### src/rtl/tmr_scrub_ctrl.sv
// -----------------------------------------------------------------------------
// tmr_scrub_ctrl
//
// Triple-modular-redundant register file with a periodic background scrubber.
// Three identical copies of a 2^ADDR_W x DATA_W register file are kept. Host
// reads return the bitwise 2-of-3 vote of the copies. A small FSM walks a
// scrub pointer over the file. After every SCRUB_PERIOD cycles of WAIT it
// compares the three copies at the pointer. On disagreement it rewrites all
// three copies with the voted word and reports the correction. Single-bit
// fault injection into any copy is provided for self-test.
//
// Ports
//   CP          clock, rising edge
//   CDN         synchronous active-low reset
//   wr_req      host write request; always accepted
//   wr_addr     host write address
//   wr_data     host write data
//   wr_ack      one-cycle acknowledge, registered copy of wr_req
//   rd_addr     host read address
//   rd_data     voted read data (combinational)
//   scrub_en    enables the periodic scrubber
//   clr_cnt     synchronous clear of seu_cnt
//   inj_en      fault-injection strobe
//   inj_copy    copy to corrupt (3 = no copy)
//   inj_addr    word to corrupt
//   inj_bit     bit to invert
//   seu_flag    one-cycle pulse per correction
//   seu_addr    address of the last correction
//   seu_cnt     saturating correction count
// -----------------------------------------------------------------------------
module tmr_scrub_ctrl #(
  parameter int                ADDR_W       = 3,
  parameter int                DATA_W       = 8,
  parameter int                SCRUB_PERIOD = 16,
  parameter logic [DATA_W-1:0] RESET_VAL    = '1,
  localparam int               BIT_W        = (DATA_W > 1) ? $clog2(DATA_W) : 1
) (
  input  logic              CP,
  input  logic              CDN,
  input  logic              wr_req,
  input  logic [ADDR_W-1:0] wr_addr,
  input  logic [DATA_W-1:0] wr_data,
  output logic              wr_ack,
  input  logic [ADDR_W-1:0] rd_addr,
  output logic [DATA_W-1:0] rd_data,
  input  logic              scrub_en,
  input  logic              clr_cnt,
  input  logic              inj_en,
  input  logic [1:0]        inj_copy,
  input  logic [ADDR_W-1:0] inj_addr,
  input  logic [BIT_W-1:0]  inj_bit,
  output logic              seu_flag,
  output logic [ADDR_W-1:0] seu_addr,
  output logic [7:0]        seu_cnt
);

  localparam int                DEPTH      = 1 << ADDR_W;
  localparam logic [15:0]       TIMER_LAST = 16'(SCRUB_PERIOD - 1);
  localparam logic [ADDR_W-1:0] PTR_ONE    = ADDR_W'(1);
  localparam logic [DATA_W-1:0] BIT_ONE    = DATA_W'(1);

  typedef enum logic [1:0] {
    ST_WAIT  = 2'd0,
    ST_CHECK = 2'd1,
    ST_FIX   = 2'd2
  } state_t;

  // Bitwise 2-of-3 majority vote.
  function automatic logic [DATA_W-1:0] vote3(
    input logic [DATA_W-1:0] a,
    input logic [DATA_W-1:0] b,
    input logic [DATA_W-1:0] c
  );
    return (a & b) | (a & c) | (b & c);
  endfunction

  logic [DATA_W-1:0] mem_r [3][DEPTH];

  state_t            state_r;
  logic [15:0]       timer_r;
  logic [ADDR_W-1:0] ptr_r;
  logic [DATA_W-1:0] voted_r;

  logic [DATA_W-1:0] scrub_w0_s;
  logic [DATA_W-1:0] scrub_w1_s;
  logic [DATA_W-1:0] scrub_w2_s;
  logic [DATA_W-1:0] scrub_vote_s;
  logic              scrub_mismatch_s;
  logic              fix_write_s;
  logic              fix_done_s;
  logic              inj_hit_s;
  logic [DATA_W-1:0] inj_mask_s;

  assign rd_data = vote3(mem_r[0][rd_addr], mem_r[1][rd_addr], mem_r[2][rd_addr]);

  // Scrub-side decode: vote at the pointer, fix write / fix completion,
  // and whether an injection survives collisions with other writes.
  always_comb begin
    scrub_w0_s       = mem_r[0][ptr_r];
    scrub_w1_s       = mem_r[1][ptr_r];
    scrub_w2_s       = mem_r[2][ptr_r];
    scrub_vote_s     = vote3(scrub_w0_s, scrub_w1_s, scrub_w2_s);
    scrub_mismatch_s = (scrub_w0_s != scrub_w1_s) || (scrub_w1_s != scrub_w2_s);
    fix_write_s      = 1'b0;
    fix_done_s       = 1'b0;
    inj_hit_s        = 1'b0;
    inj_mask_s       = BIT_ONE << inj_bit;
    if (state_r == ST_FIX) begin
      // Host write owns the storage port; a host write to ptr itself
      // supersedes the fix, so the fix completes without writing.
      fix_write_s = ~wr_req;
      fix_done_s  = ~wr_req || (wr_addr == ptr_r);
    end else begin
      fix_write_s = 1'b0;
      fix_done_s  = 1'b0;
    end
    if (inj_en && (inj_copy != 2'd3)) begin
      // A full-word write landing on the same address replaces the word,
      // so the flipped bit would be lost anyway.
      inj_hit_s = !(wr_req && (wr_addr == inj_addr)) &&
                  !(fix_write_s && (ptr_r == inj_addr));
    end else begin
      inj_hit_s = 1'b0;
    end
  end

  // Triplicated storage: reset fill, host write, scrub fix and injection.
  always_ff @(posedge CP) begin
    if (!CDN) begin
      for (int c = 0; c < 3; c++) begin
        for (int a = 0; a < DEPTH; a++) begin
          mem_r[c][a] <= RESET_VAL;
        end
      end
    end else begin
      if (wr_req) begin
        for (int c = 0; c < 3; c++) begin
          mem_r[c][wr_addr] <= wr_data;
        end
      end else if (fix_write_s) begin
        for (int c = 0; c < 3; c++) begin
          mem_r[c][ptr_r] <= voted_r;
        end
      end else begin
        // storage holds
      end
      if (inj_hit_s) begin
        case (inj_copy)
          2'd0:    mem_r[0][inj_addr] <= mem_r[0][inj_addr] ^ inj_mask_s;
          2'd1:    mem_r[1][inj_addr] <= mem_r[1][inj_addr] ^ inj_mask_s;
          2'd2:    mem_r[2][inj_addr] <= mem_r[2][inj_addr] ^ inj_mask_s;
          default: ;
        endcase
      end else begin
        // no injection this cycle
      end
    end
  end

  // Scrub FSM plus the registered host/status outputs.
  always_ff @(posedge CP) begin
    if (!CDN) begin
      state_r  <= ST_WAIT;
      timer_r  <= 16'd0;
      ptr_r    <= '0;
      voted_r  <= '0;
      wr_ack   <= 1'b0;
      seu_flag <= 1'b0;
      seu_addr <= '0;
      seu_cnt  <= 8'd0;
    end else begin
      wr_ack   <= wr_req;
      seu_flag <= 1'b0;

      // Clear beats a coincident correction.
      if (clr_cnt) begin
        seu_cnt <= 8'd0;
      end else if (fix_done_s && (seu_cnt != 8'hFF)) begin
        seu_cnt <= seu_cnt + 8'd1;
      end else begin
        seu_cnt <= seu_cnt;
      end

      case (state_r)
        ST_WAIT: begin
          // Exit only while enabled, so dropping scrub_en parks the FSM here.
          if (!scrub_en) begin
            timer_r <= 16'd0;
          end else if (timer_r == TIMER_LAST) begin
            timer_r <= 16'd0;
            state_r <= ST_CHECK;
          end else begin
            timer_r <= timer_r + 16'd1;
          end
        end
        ST_CHECK: begin
          if (scrub_mismatch_s) begin
            voted_r <= scrub_vote_s;
            state_r <= ST_FIX;
          end else begin
            ptr_r   <= ptr_r + PTR_ONE;
            state_r <= ST_WAIT;
          end
        end
        ST_FIX: begin
          if (fix_done_s) begin
            seu_flag <= 1'b1;
            seu_addr <= ptr_r;
            ptr_r    <= ptr_r + PTR_ONE;
            state_r  <= ST_WAIT;
          end else begin
            state_r  <= ST_FIX;
          end
        end
        default: begin
          timer_r <= 16'd0;
          state_r <= ST_WAIT;
        end
      endcase
    end
  end

endmodule
### config.mk
export PLATFORM = asap7
export DESIGN_NAME = tmr_scrub_ctrl
export DESIGN_NICKNAME = d
export VERILOG_FILES = /design/src/rtl/tmr_scrub_ctrl.sv
export SDC_FILE = /design/constraint.sdc
export NUM_CORES = 1
export LEC_CHECK = 0
export BUFFER_PORTS_ARGS = -buffer_cell BUFx2_ASAP7_75t_R
export CAP_MARGIN = 20
export CELL_PAD_IN_SITES_DETAIL_PLACEMENT = 1
export CELL_PAD_IN_SITES_GLOBAL_PLACEMENT = 1
export CORE_MARGIN = 1
export CORE_UTILIZATION = 54
export CORNER = WC
export CTS_CLUSTER_DIAMETER = 5
export CTS_CLUSTER_SIZE = 30
export DETAILED_ROUTE_END_ITERATION = 16
export PLACE_DENSITY_LB_ADDON = 0.1
export SLEW_MARGIN = 15
export SYNTH_ARGS = -nofsm -noshare
export SYNTH_HDL_FRONTEND = slang
export SYNTH_SLANG_ARGS = --single-unit
### constraint.sdc
# times in ps, capacitances in fF
create_clock -name CP -period 1130 [get_ports CP]
set_input_delay 56.5 -clock CP [delete_from_list [all_inputs] [get_ports CP]]
set_output_delay 56.5 -clock CP [all_outputs]
set_load 1 [all_outputs]
Word-level counts from Yosys, hierarchy flattened
Memory sizes are Yosys's and may differ from the RTL's.
Index checks and enable logic that the tools add are counted.
{ "totals": {"register_bits": 42, "latchBits": 0, "ram_bits": 192, "romBits": 0, "input_bits": 28, "out_inout_bits": 21, "memories": 1} }
{ "classes": {"addsub": 3, "n_mul": 0, "div_mod_pow": 0, "order_cmp": 7, "n_eq_ne": 16, "shifts": 1, "muxes": 644, "bitwise": 595, "n_reduce_logical": 22} }
{ "memory_table": {"columns": ["memory", "depth", "width", "read_ports", "rd_clocked_by_memory_dff", "write_ports", "line_no", "rtl"], "rows": [
  ["mem_r", 3, 64, 3, 0, 3, "77", "logic [DATA_W-1:0] mem_r [3][DEPTH];"]
]} }
{ "ops": {"columns": ["op", "count"], "rows": [
  ["1-bit two-way mux", 595],
  ["1-bit OR", 576],
  ["64-bit two-way mux", 5],
  ["8-bit binary-select mux with 3-bit select", 9],
  ["8-bit two-way mux", 21],
  ["8-bit demux with 3-bit select", 3],
  ["8-bit AND", 6],
  ["16-bit two-way mux", 2],
  ["8-bit OR", 4],
  ["16-bit one-hot mux with 2 select lines", 1],
  ["8-bit XOR", 3],
  ["16-bit by 1-bit adder with 16-bit output, second input constant", 1],
  ["16-bit by 4-bit == test with 1-bit output, second input constant", 1],
  ["4-bit >= comparator, second input constant", 4],
  ["8-bit != test", 2],
  ["3-bit inverter with 4-bit output", 4],
  ["4-bit by 1-bit < comparator with 1-bit output, second input constant", 3],
  ["2-bit != test, second input constant", 5],
  ["3-bit == test", 3],
  ["8-bit by 1-bit adder with 8-bit output, second input constant", 1],
  ["1-bit logical AND", 8],
  ["2-bit two-way mux", 4],
  ["8-bit != test, second input constant", 1],
  ["2-bit AND reduction", 4],
  ["14 further kinds", 22]
]} }

Logic depth before layout (Yosys ltp)
Gate-level depths: netlist of the first run.
{ "logic_depth": {"ltp_word": 10, "depth_mapped": 14, "ltp_nobuf": 9} }

Least setup slack after synthesis of the first run
Ideal clock, no wire load.
{ "synth_timing": {"kind": "register -> register", "startpoint": "register timer_r[1]", "endpoint": "register timer_r[15]", "setup_time_ps": 28.2, "arrival_time_ps": 604.8, "required_ps": 1101.8, "path_slack_ps": 497.1, "stages_incl_launch_ff": 10, "path_buffers": 0, "synth_period_minus_slack_ps": 632.9, "path_cell_list": "DFFHQNx1 OR4x1 OR3x1 OR4x1 OR3x1 OR2x2 OR3x1 OR3x1 XOR2x2 AND2x2"} }
{ "synth_between": {"elab_chain_cells": 4, "word_cells_on_any_way": 5, "classes_between": "add/sub (1); eq/ne (1); mux (3)"} }
{ "synth_lines": {"columns": ["item", "line_no", "rtl"], "rows": [
  ["start: declaration", "80", "logic [15:0] timer_r;"],
  ["start signal: assignment", "193", "timer_r <= timer_r + 16'd1;"],
  ["16-bit by 1-bit adder with 16-bit output or 16-bit by 4-bit == test with 1-bit output (tied branches)", "193, 189", null],
  ["16-bit two-way mux *", "189", "end else if (timer_r == TIMER_LAST) begin"],
  ["16-bit two-way mux *", "187", "if (!scrub_en) begin"],
  ["16-bit one-hot mux with 2 select lines *", "184", "case (state_r)"]
]} }
Mark *: on every way between the ends. The rest lies on a longest branch, timed or not.
A chain may end at the register's enable or synchronous reset.

==> flow_summary.toml, run 1 <==
[run_status]
status = "completed"

[power]
ir_worst_vdd_uv = 1580
powerDensity_mw_per_mm2 = 2720
p_leak_nw = 3190

[finish]
diodes = 0
final_area_sq_um = 272
num-fill-cells = 3333
drive_gt1_share_pct = 35.2
area_growth_pct = 6.26
nNetsFinal = 2106
fin_cells = 2267

[synthesis]
avgSynthCellArea_sq_um = 0.120
synth_area_sq_um = 256
ys.flop_type = "DFFHQNx1"
synth_common_cells = "DFFHQNx1, INVx1, AO21x1"
synthTopCellsByArea = "DFFHQNx1, OA211x2, AO21x1, AO221x1, NOR2x1"
synthSimpleGateAreaFrac_pct = 21.8
synth_comb_area_leader = "compound AO/OA/AOI/OAI gates"
synth_top_area_share_pct = 26.7
synth.yosys.warnings = 2
synth.most_common_cell = "DFFHQNx1"
async_flop_share_pct = 0
synth.distinct_cells = 43
synth_compound_area_share_pct = 37.6
syn_inst = 2131
seq_area_frac_synth_pct = 26.7
yosys.area.top_type = "DFFHQNx1"
syn-num-nets = 2159
synthXorXnorAreaFrac_pct = 3.33
ys_ff_latch = 234
synthAdderAreaFrac_pct = 0.770

[critical_path]
crit_chain = "NAND2x1 -> NOR2x1 -> OR3x1 -> BUFx2 -> NAND2x1 -> OA21x2 -> NOR2x1 -> AO21x1"
path_max_fanout = 32
path_buf_inv = 1
required_ps = 1247
critPathKind = "register to register"
crit_arrival_ps = 993
endpoint_kind = "register"
slowest_stage = "DFFHQNx2"
slowest_delay_ps = 186
critPathLaunchType = "register"
path_delay_family = "simple AND/OR/NAND/NOR gates"

[cts]
cts_setup_buffers = 0
cts_tree = "built"
cts_resized = 0
root_buffer = "BUFx8"
clock_latency_ps = 137
cts.sinks = 234
cts_hold_buf = 4
htreeDepth = 2
cts_made_buffers = 42
max-clock-path-buffers = 3
clk_pin_slew_ps = 16

[placed_design]
gp_congestion = 0.663
io_buffers = 48
dp_cells = 2185
place_area_sq_um = 251
hpwl_um = 6730

[detailed_routing]
route.detailed.drc = 0
ant_nets = 0
via_per_inst = 10.1
routed_wl_um = 9700
vias = 22900
drtPass1Iterations = 4
wl_per_cell_um = 4.28
drtIter0Drc = 652

[floorplanning]
dieWidth_um = 23.8
start_util_pct = 54.5
fp-row-count = 80
dieArea_sq_um = 564
ioPinCount = 49
fp.coreArea_sq_um = 469
die_h_um = 23.8

[timing]
finalHoldViolations = 0
skew_ps = 14.8
slew_viol_final = 0
fmax_mhz = 1140
fin_tns_setup_ps = 0
worst_slew_pin_slew_ps = 273
min_period_over_period_pct = 77.5
setup_viol = 0
rsz0062_at_grt = "no"
fin_crit_ps = 876
maxSlewHeadroom_pct = 14.6

[grt]
grt_pass1_vias = 19600
grt_pass1_wl_um = 13200
grt_max_degree = 63
grt_usage_pct = 20.0
grt_overflow = 0

[hold_path]
hold_class = "primary input to register"

[flow_run]
max_cap_violations = 0
-- final cells by class --
cell class	count	area, sq um	share of cell area (%)
Multi-Input combinational cell	1497	162	59.8
Sequential cell	234	68.3	25.1
Clock buffer	58	17.1	6.29
Inverter	207	9.16	3.37
Timing Repair Buffer	96	8.15	3.00
Tap cell	160	4.67	1.72
Clock inverter	15	1.95	0.719
-- through the flow --
step | total power, W | utilization, % | hold WS (ps) | setup slack [ps]
after detailed placement | 0.000367 | 53.6 | 97.1 | 311
after floorplan | 0.000339 | - | 74.7 | 497
final | 0.000740 | 57.9 | 15.8 | 254
after CTS | 0.000734 | 57.7 | 0.951 | 298
after global routing | 0.000751 | 57.9 | 13.8 | 261
after global placement | 0.000365 | 53.5 | 95.4 | 318
-- path summary, 6_finish.rpt --
| check | from | to | slack (ps) | cells after the start |
|---|---|---|---|---|
| max | ptr_r[0]$_SDFFE_PN0P_ | mem_r[0][74]$_SDFFCE_PN1P_ | 254 | 8 |
| min | wr_req | wr_ack$_SDFF_PN0_ | 16 | 4 |
| max reg2reg | ptr_r[0]$_SDFFE_PN0P_ | mem_r[0][74]$_SDFFCE_PN1P_ | 254 | 8 |
| min reg2reg | mem_r[0][148]$_DFFE_PP_ | mem_r[0][148]$_DFFE_PP_ | 103 | 1 |
-- worst reg2reg max path, stage by stage (launching register included) --
cell and delay, ps:
DFFHQNx2 186, NAND2x1 153, NOR2x1 137, OR3x1 139
BUFx2 98, NAND2x1 47, OA21x2 41, NOR2x1 15
AO21x1 42
-- power breakdown --
group | total, W | leakage, nW | internal, W | switching [W]
registers | 0.000227 | 736 | 0.000208 | 0.0000180
clock network | 0.000372 | 398 | 0.000258 | 0.000114
logic | 0.000141 | 2060 | 0.0000677 | 0.0000707
total | 0.000740 | 3190 | 0.000534 | 0.000203
-- routing by layer --
| metal | up-vias | wire length (um) | GRT usage, % |
|---|---|---|---|
| M1 | 7584 | - | - |
| M2 | 12500 | 2980 | 42.7 |
| M3 | 2383 | 4580 | 40.4 |
| M4 | 366 | 1690 | 8.44 |
| M5 | 18 | 438 | 5.95 |
| M6 | 4 | 6 | 0 |
| M7 | - | 6 | 0 |
-- registers in the layout (all words and copies together), names as in the netlist --
| signal | flops |
|---|---|
| mem_r | 192 |
| timer_r | 16 |
| seu_cnt | 8 |
| voted_r | 8 |
| ptr_r | 3 |
| seu_addr | 3 |
| state_r | 2 |
| seu_flag | 1 |
| wr_ack | 1 |
-- cells by family after synthesis --
kind of cell	count (synthesis)
simple gates	620
xor+xnor	53
buf+inv	400
flops	234
compound gates	809
fa+ha+maj	15
-- layout by cell type (no fill, tap or decap), types with 41 or more instances in the layout --
cell / instances
AO221x1: 87
BUFx2: 76
AO21x1: 194
AND2x2: 87
OA21x2: 111
DFFHQNx1: 231
NAND2x1: 137
INVx1: 202
XNOR2x2: 43
NOR2x1: 138
OA211x2: 170
AND3x1: 64
AOI21x1: 41
OA22x2: 67
OR3x1: 86
Note: power is estimated with default switching activity, not from simulation.
==> run 2: changes to the inputs <==
--- a/config.mk
+++ b/config.mk
@@ -5,12 +5,13 @@
 export SDC_FILE = /design/constraint.sdc
 export NUM_CORES = 1
 export LEC_CHECK = 0
+export ABC_AREA = 1
 export BUFFER_PORTS_ARGS = -buffer_cell BUFx2_ASAP7_75t_R
 export CAP_MARGIN = 20
 export CELL_PAD_IN_SITES_DETAIL_PLACEMENT = 1
 export CELL_PAD_IN_SITES_GLOBAL_PLACEMENT = 1
 export CORE_MARGIN = 1
-export CORE_UTILIZATION = 54
+export CORE_UTILIZATION = 45
 export CORNER = WC
 export CTS_CLUSTER_DIAMETER = 5
 export CTS_CLUSTER_SIZE = 30
==> constraint.sdc (replaced) <==
# times in ps, capacitances in fF
create_clock -name CP -period 760 [get_ports CP]
set_input_delay 38 -clock CP [delete_from_list [all_inputs] [get_ports CP]]
set_output_delay 38 -clock CP [all_outputs]
set_load 1 [all_outputs]
==> run 2 against run 1 <==
Die area grew 28%. Count of clock-buffer cells in the layout up 11. Sequential power rose by 46%. Highest routed layer is now M5. Largest power group unchanged. Worst setup slack lost 230 ps. Critical path type unchanged. Via count grew 7.3%.
==> flow_summary.toml, run 2 <==
[run_status]
status = "completed"

[detailed_routing]
ant_nets = 0
drtIter0Drc = 502
vias = 24500
routed_wl_um = 10700
via_per_inst = 8.89
wl_per_cell_um = 3.89
route.detailed.drc = 0
drtPass1Iterations = 6

[timing]
slew_viol_final = 0
finalHoldViolations = 0
fin_crit_ps = 734
rsz0062_at_grt = "no"
worst_slew_pin_slew_ps = 253
maxSlewHeadroom_pct = 20.8
min_period_over_period_pct = 96.6
setup_viol = 0
skew_ps = 17.1
fin_tns_setup_ps = 0
setup_slack_ps = 26.0
fmax_mhz = 1360

[synthesis]
synth_top_area_share_pct = 24.5
synth_common_cells = "INVx1, NOR2x1, AO21x1"
avgSynthCellArea_sq_um = 0.113
syn-num-nets = 2494
syn_inst = 2466
synth.distinct_cells = 42
ys.flop_type = "DFFHQNx1"
synth_area_sq_um = 279
async_flop_share_pct = 0
yosys.area.top_type = "DFFHQNx1"
ys_ff_latch = 234
seq_area_frac_synth_pct = 24.5
synthTopCellsByArea = "DFFHQNx1, NOR2x1, OAI21x1, AO21x1, NAND2x1"
synth.yosys.warnings = 2
synth.most_common_cell = "INVx1"

[grt]
grt_overflow = 0
grtUsagem3_pct = 35.6
grt_usage_pct = 17.3
grt_pass1_wl_um = 14700
grt_max_degree = 54
grt_pass1_vias = 21200
m2_usage_pct = 39.3
top_usage_layer = "M2"
grt_use_m4_pct = 5.42

[cts]
max-clock-path-buffers = 3
cts_made_buffers = 49
cts_tree = "built"
root_buffer = "BUFx8"
clock_latency_ps = 145
htreeDepth = 2
cts_resized = 0
cts.sinks = 234
clk_pin_slew_ps = 16
cts_setup_buffers = 0

[floorplanning]
ioPinCount = 49
dieWidth_um = 26.9
fp.coreArea_sq_um = 610
dieArea_sq_um = 723
fp-row-count = 91
die_h_um = 26.9
start_util_pct = 45.7

[finish]
final_common_cell = "INVx1"
nNetsFinal = 2564
reg_top3 = "mem_r x192, timer_r x16"
drive_gt1_share_pct = 22.4
num-fill-cells = 4272
regMostFlops = "mem_r"
largest_reg_flops = 192
diodes = 0
final_cell_mix = "INVx1, NOR2x1, AO21x1, NAND2x1, DFFHQNx1"
area_growth_pct = 10.1

[critical_path]
endpoint_kind = "register"
crit_arrival_ps = 841
path_max_fanout = 44
critPathKind = "register to register"
required_ps = 866
rrSetupSlack_ps = 26
critPathLaunchType = "register"

[hold_path]
hold_class = "primary input to register"

[placed_design]
dp_worst_setup_slack_ps = 57.0
gp_congestion = 0.683
hpwl_um = 8090
io_buffers = 48

[flow_run]
max_cap_violations = 0

[power]
powerDensity_mw_per_mm2 = 3920
p_leak_nw = 3730
ir_worst_vdd_uv = 1720
==> run 2: final timing paths <==
path / from / end / cells after the start
hold / removal: CDN / seu_addr[1]$_SDFFE_PN0P_ / 4
setup reg to reg: ptr_r[0]$_SDFFE_PN0P_ / voted_r[4]$_SDFFE_PN0P_ / 13
setup / recovery: ptr_r[0]$_SDFFE_PN0P_ / voted_r[4]$_SDFFE_PN0P_ / 13
hold reg to reg: mem_r[0][75]$_SDFFCE_PN1P_ / mem_r[0][75]$_SDFFCE_PN1P_ / 1
==> run 2: layer usage <==
layer	routed length, um	vias up
M1	-	8428
M2	3840	13900
M3	5200	1963
M4	1380	232
M5	324	0
M6	0	0
M7	0	-
==> run 2: kinds of logic after synthesis <==
kind of cell	share of synthesized area (%)
DFF	24.5
adders and majority gates	0.706
AOI/OAI and AO/OA	35.8
xor gates and xnor gates	3.29
and+or+nand+nor	25.7
buffers and inverters	10.0
==> run 2: timing repair <==
action	CTS	global route
endpoints found under the setup margin	0	0
hold endpoints to repair	16	0
hold buffers	10	0
==> run 2: metrics by stage <==
| stage | utilization (%) | hold slack, ps | power (W) | cell area (sq um) | std cells |
|---|---|---|---|---|---|
| 6_report | 50.3 | 6.73 | 0.00120 | 307 | 2759 |
| 2_1_floorplan | - | 49.0 | 0.000508 | 279 | 2466 |
| 3_5_place_dp | 46.4 | 76.8 | 0.000554 | 283 | 2657 |
| 5_1_grt | 50.3 | 1.83 | 0.00122 | 307 | 2759 |
| 3_3_place_gp | 46.4 | 77.0 | 0.000553 | 283 | 2657 |
| 4_1_cts | 50.3 | 1.10 | 0.00120 | 307 | 2759 |
==> run 2: cell type report <==
cell class                      instances  area, sq um  share of cell area, %
Clock buffer                           69         20.2                   6.59
Timing Repair Buffer                  161         13.2                   4.29
Inverter                              321         14.4                   4.68
Sequential cell                       234         68.3                   22.3
Clock inverter                         23         2.83                  0.922
Multi-Input combinational cell       1769          183                   59.5
Tap cell                              182         5.31                   1.73
==> run 2: worst max-delay path: stages, from the launching register on <==
cell and delay, ps:
DFFHQNx3 137, BUFx6f 67, NAND2x1 60, AOI21x1 28, OAI21x1 29, NAND2x1 36
XOR2x2 63, NAND2x1 23, NOR2x1 24, NAND2x1 17, OAI21x1 58, BUFx6f 55
OAI21x1 20, AOI21x1 26
==> run 2: power breakdown <==
group	total (W)	switching, W	leakage, nW	internal [W]
clock	0.000649	0.000192	476	0.000457
sequential	0.000332	0.0000229	737	0.000309
combinational	0.000222	0.000128	2510	0.0000911
==> run 3: changes to the inputs <==
==> constraint.sdc (replaced) <==
# times in ps, capacitances in fF
create_clock -name CP -period 760 [get_ports CP]
set_input_delay 76 -clock CP [delete_from_list [all_inputs] [get_ports CP]]
set_output_delay 76 -clock CP [all_outputs]
set_load 1 [all_outputs]
==> run 3 against run 2 <==
Sequential power about the same. Combinational power about the same. Count of clock-buffer cells in the layout increased by 14. Clock skew increased by 4.6 ps. Clock power increased by 13%. Cell count increased by 0.76%. Final area increased by 1.2%.
==> flow_summary.toml, run 3 (synthesis results as in run 2) <==
[hold_path]
min_path_cells = 5
min_to = "seu_cnt[3]$_SDFFE_PP0P_"
min_from = "clr_cnt"
hold_class = "primary input to register"

[placed_design]
dp_cells = 2670
hpwl_um = 8090
io_buffers = 48
gp_congestion = 0.675

[detailed_routing]
routed_wl_um = 10700
vias = 24600
ant_nets = 0
via_per_inst = 8.86
m3WireLength_um = 5210
m2_length_um = 3820
wl_m4_um = 1340
drtPass1Iterations = 6
drtIter0Drc = 548
route.detailed.drc = 0
wl_per_cell_um = 3.86

[run_status]
status = "completed"

[cts]
cts_made_buffers = 55
cts_hold_buf = 5
root_buffer = "BUFx8"
cts_setup_buffers = 0
cts_resized = 0
cts.sinks = 234
clock_latency_ps = 155
htreeDepth = 2
clk_pin_slew_ps = 17
cts_tree = "built"
max-clock-path-buffers = 3

[critical_path]
rr_startpoint = "ptr_r[1]$_SDFFE_PN0P_"
crit_arrival_ps = 842
timing.rr.end = "mem_r[0][31]$_SDFFCE_PN1P_"
rrSetupSlack_ps = 43
endpoint_kind = "register"
required_ps = 885
r2r_cells = 11
path_max_fanout = 17
path_delay_family = "simple AND/OR/NAND/NOR gates"
crit_chain = "INVx5 -> BUFx5 -> NOR2x1 -> AND3x1 -> NOR2x1 -> AND2x2 -> INVx1 -> AND2x2 -> AO21x1 -> OAI21x1 -> OAI21x1"
path_buf_inv = 3
slowest_stage = "DFFHQNx3"
critPathKind = "register to register"
slowest_delay_ps = 130
critPathLaunchType = "register"

[finish]
fin_cells = 2780
final_common_cell = "INVx1"
regMostFlops = "mem_r"
largest_reg_flops = 192
num-fill-cells = 4284
final_cell_mix = "INVx1, NOR2x1, AO21x1, NAND2x1, DFFHQNx1"
nNetsFinal = 2579
reg_top3 = "mem_r x192, timer_r x16"
diodes = 0
drive_gt1_share_pct = 23.0
area_growth_pct = 11.4

[timing]
min_period_over_period_pct = 94.4
fin_tns_setup_ps = 0
skew_ps = 21.7
setup_viol = 0
fmax_mhz = 1390
slew_viol_final = 0
worst_slew_pin_slew_ps = 256
finalHoldViolations = 0
fin_crit_ps = 717
maxSlewHeadroom_pct = 20.0
rsz0062_at_grt = "no"

[grt]
grt_pass1_wl_um = 14800
grt_max_degree = 79
grt_pass1_vias = 21500
grt_overflow = 0
grt_usage_pct = 17.4

[floorplanning]
dieArea_sq_um = 723
ioPinCount = 49
start_util_pct = 45.7
dieWidth_um = 26.9
fp-row-count = 91
die_h_um = 26.9
fp.coreArea_sq_um = 610

[flow_run]
max_cap_violations = 0

[power]
powerDensity_mw_per_mm2 = 4150
p_leak_nw = 3810
ir_worst_vdd_uv = 1740
[run 3: changes by cell type in the layout (fill, tap and decap cells not counted), moves of 3 or more]
| cell | previous run | this run |
|---|---|---|
| BUFx10 | 7 | 10 |
| BUFx16f | 46 | 50 |
| BUFx2 | 131 | 139 |
| BUFx4f | 4 | 7 |
| BUFx5 | 5 | 8 |
| INVx3 | 10 | 7 |
[run 3: per-layer routing]
| layer | GRT usage (%) | part of all wire, % | vias up |
|---|---|---|---|
| M7 | 0.0999 | 0.065 | - |
| M2 | 39.4 | 36 | 13900 |
| M5 | 3.89 | 3.2 | 4 |
| M1 | - | - | 8466 |
| M4 | 5.25 | 13 | 245 |
| M6 | 0 | 0 | 4 |
| M3 | 35.6 | 49 | 1966 |
[run 3: through the flow]
step | hold slack [ps] | total power (W) | setup slack (ps) | instance area [sq um] | util, %
2_1_floorplan | 74.0 | 0.000508 | 178 | 279 | -
3_3_place_gp | 77.1 | 0.000554 | 79.4 | 284 | 46.5
3_5_place_dp | 78.5 | 0.000556 | 75.4 | 284 | 46.5
4_1_cts | 0.102 | 0.00128 | 64.2 | 311 | 50.9
5_1_grt | 17.4 | 0.00131 | 36.6 | 311 | 50.9
6_report | 18.4 | 0.00129 | 42.7 | 311 | 50.9
[run 3: how the worst max path moves through the flow]
stage / cells after the start / end / startpoint / slack (ps)
6_report: 11 / mem_r[0][31]$_SDFFCE_PN1P_ / ptr_r[1]$_SDFFE_PN0P_ / 43
5_1_grt: 11 / mem_r[0][31]$_SDFFCE_PN1P_ / ptr_r[1]$_SDFFE_PN0P_ / 37
4_1_cts: 14 / voted_r[5]$_SDFFE_PN0P_ / ptr_r[0]$_SDFFE_PN0P_ / 64
3_5_place_dp: 14 / voted_r[3]$_SDFFE_PN0P_ / ptr_r[0]$_SDFFE_PN0P_ / 75
3_3_place_gp: 14 / voted_r[3]$_SDFFE_PN0P_ / ptr_r[0]$_SDFFE_PN0P_ / 79
2_1_floorplan: 14 / mem_r[0][42]$_SDFFCE_PN1P_ / state_r[0]$_SDFFE_PN0P_ / 178
[run 3: worst register-to-register path, stage delays in order, from the launching register on]
cell and delay, ps:
DFFHQNx3 130, INVx5 49, BUFx5 79, NOR2x1 51, AND3x1 43, NOR2x1 16
AND2x2 81, INVx1 100, AND2x2 67, AO21x1 40, OAI21x1 16, OAI21x1 21
[run 3: layout make-up]
class | instances | area, sq um | share of cell area [%]
inverter | 321 | 14.4 | 4.62
timing repair buffer | 170 | 13.9 | 4.47
tap | 182 | 5.31 | 1.71
sequential | 234 | 68.3 | 22.0
multi-input combinational | 1769 | 183 | 58.8
clock buffer | 83 | 23.5 | 7.56
clock inverter | 21 | 2.61 | 0.840
[run 3: report_power, final]
group	internal, W	switching (W)
combinational	0.0000918	0.000129
clock	0.000528	0.000203
sequential	0.000309	0.0000230
total	0.000929	0.000355
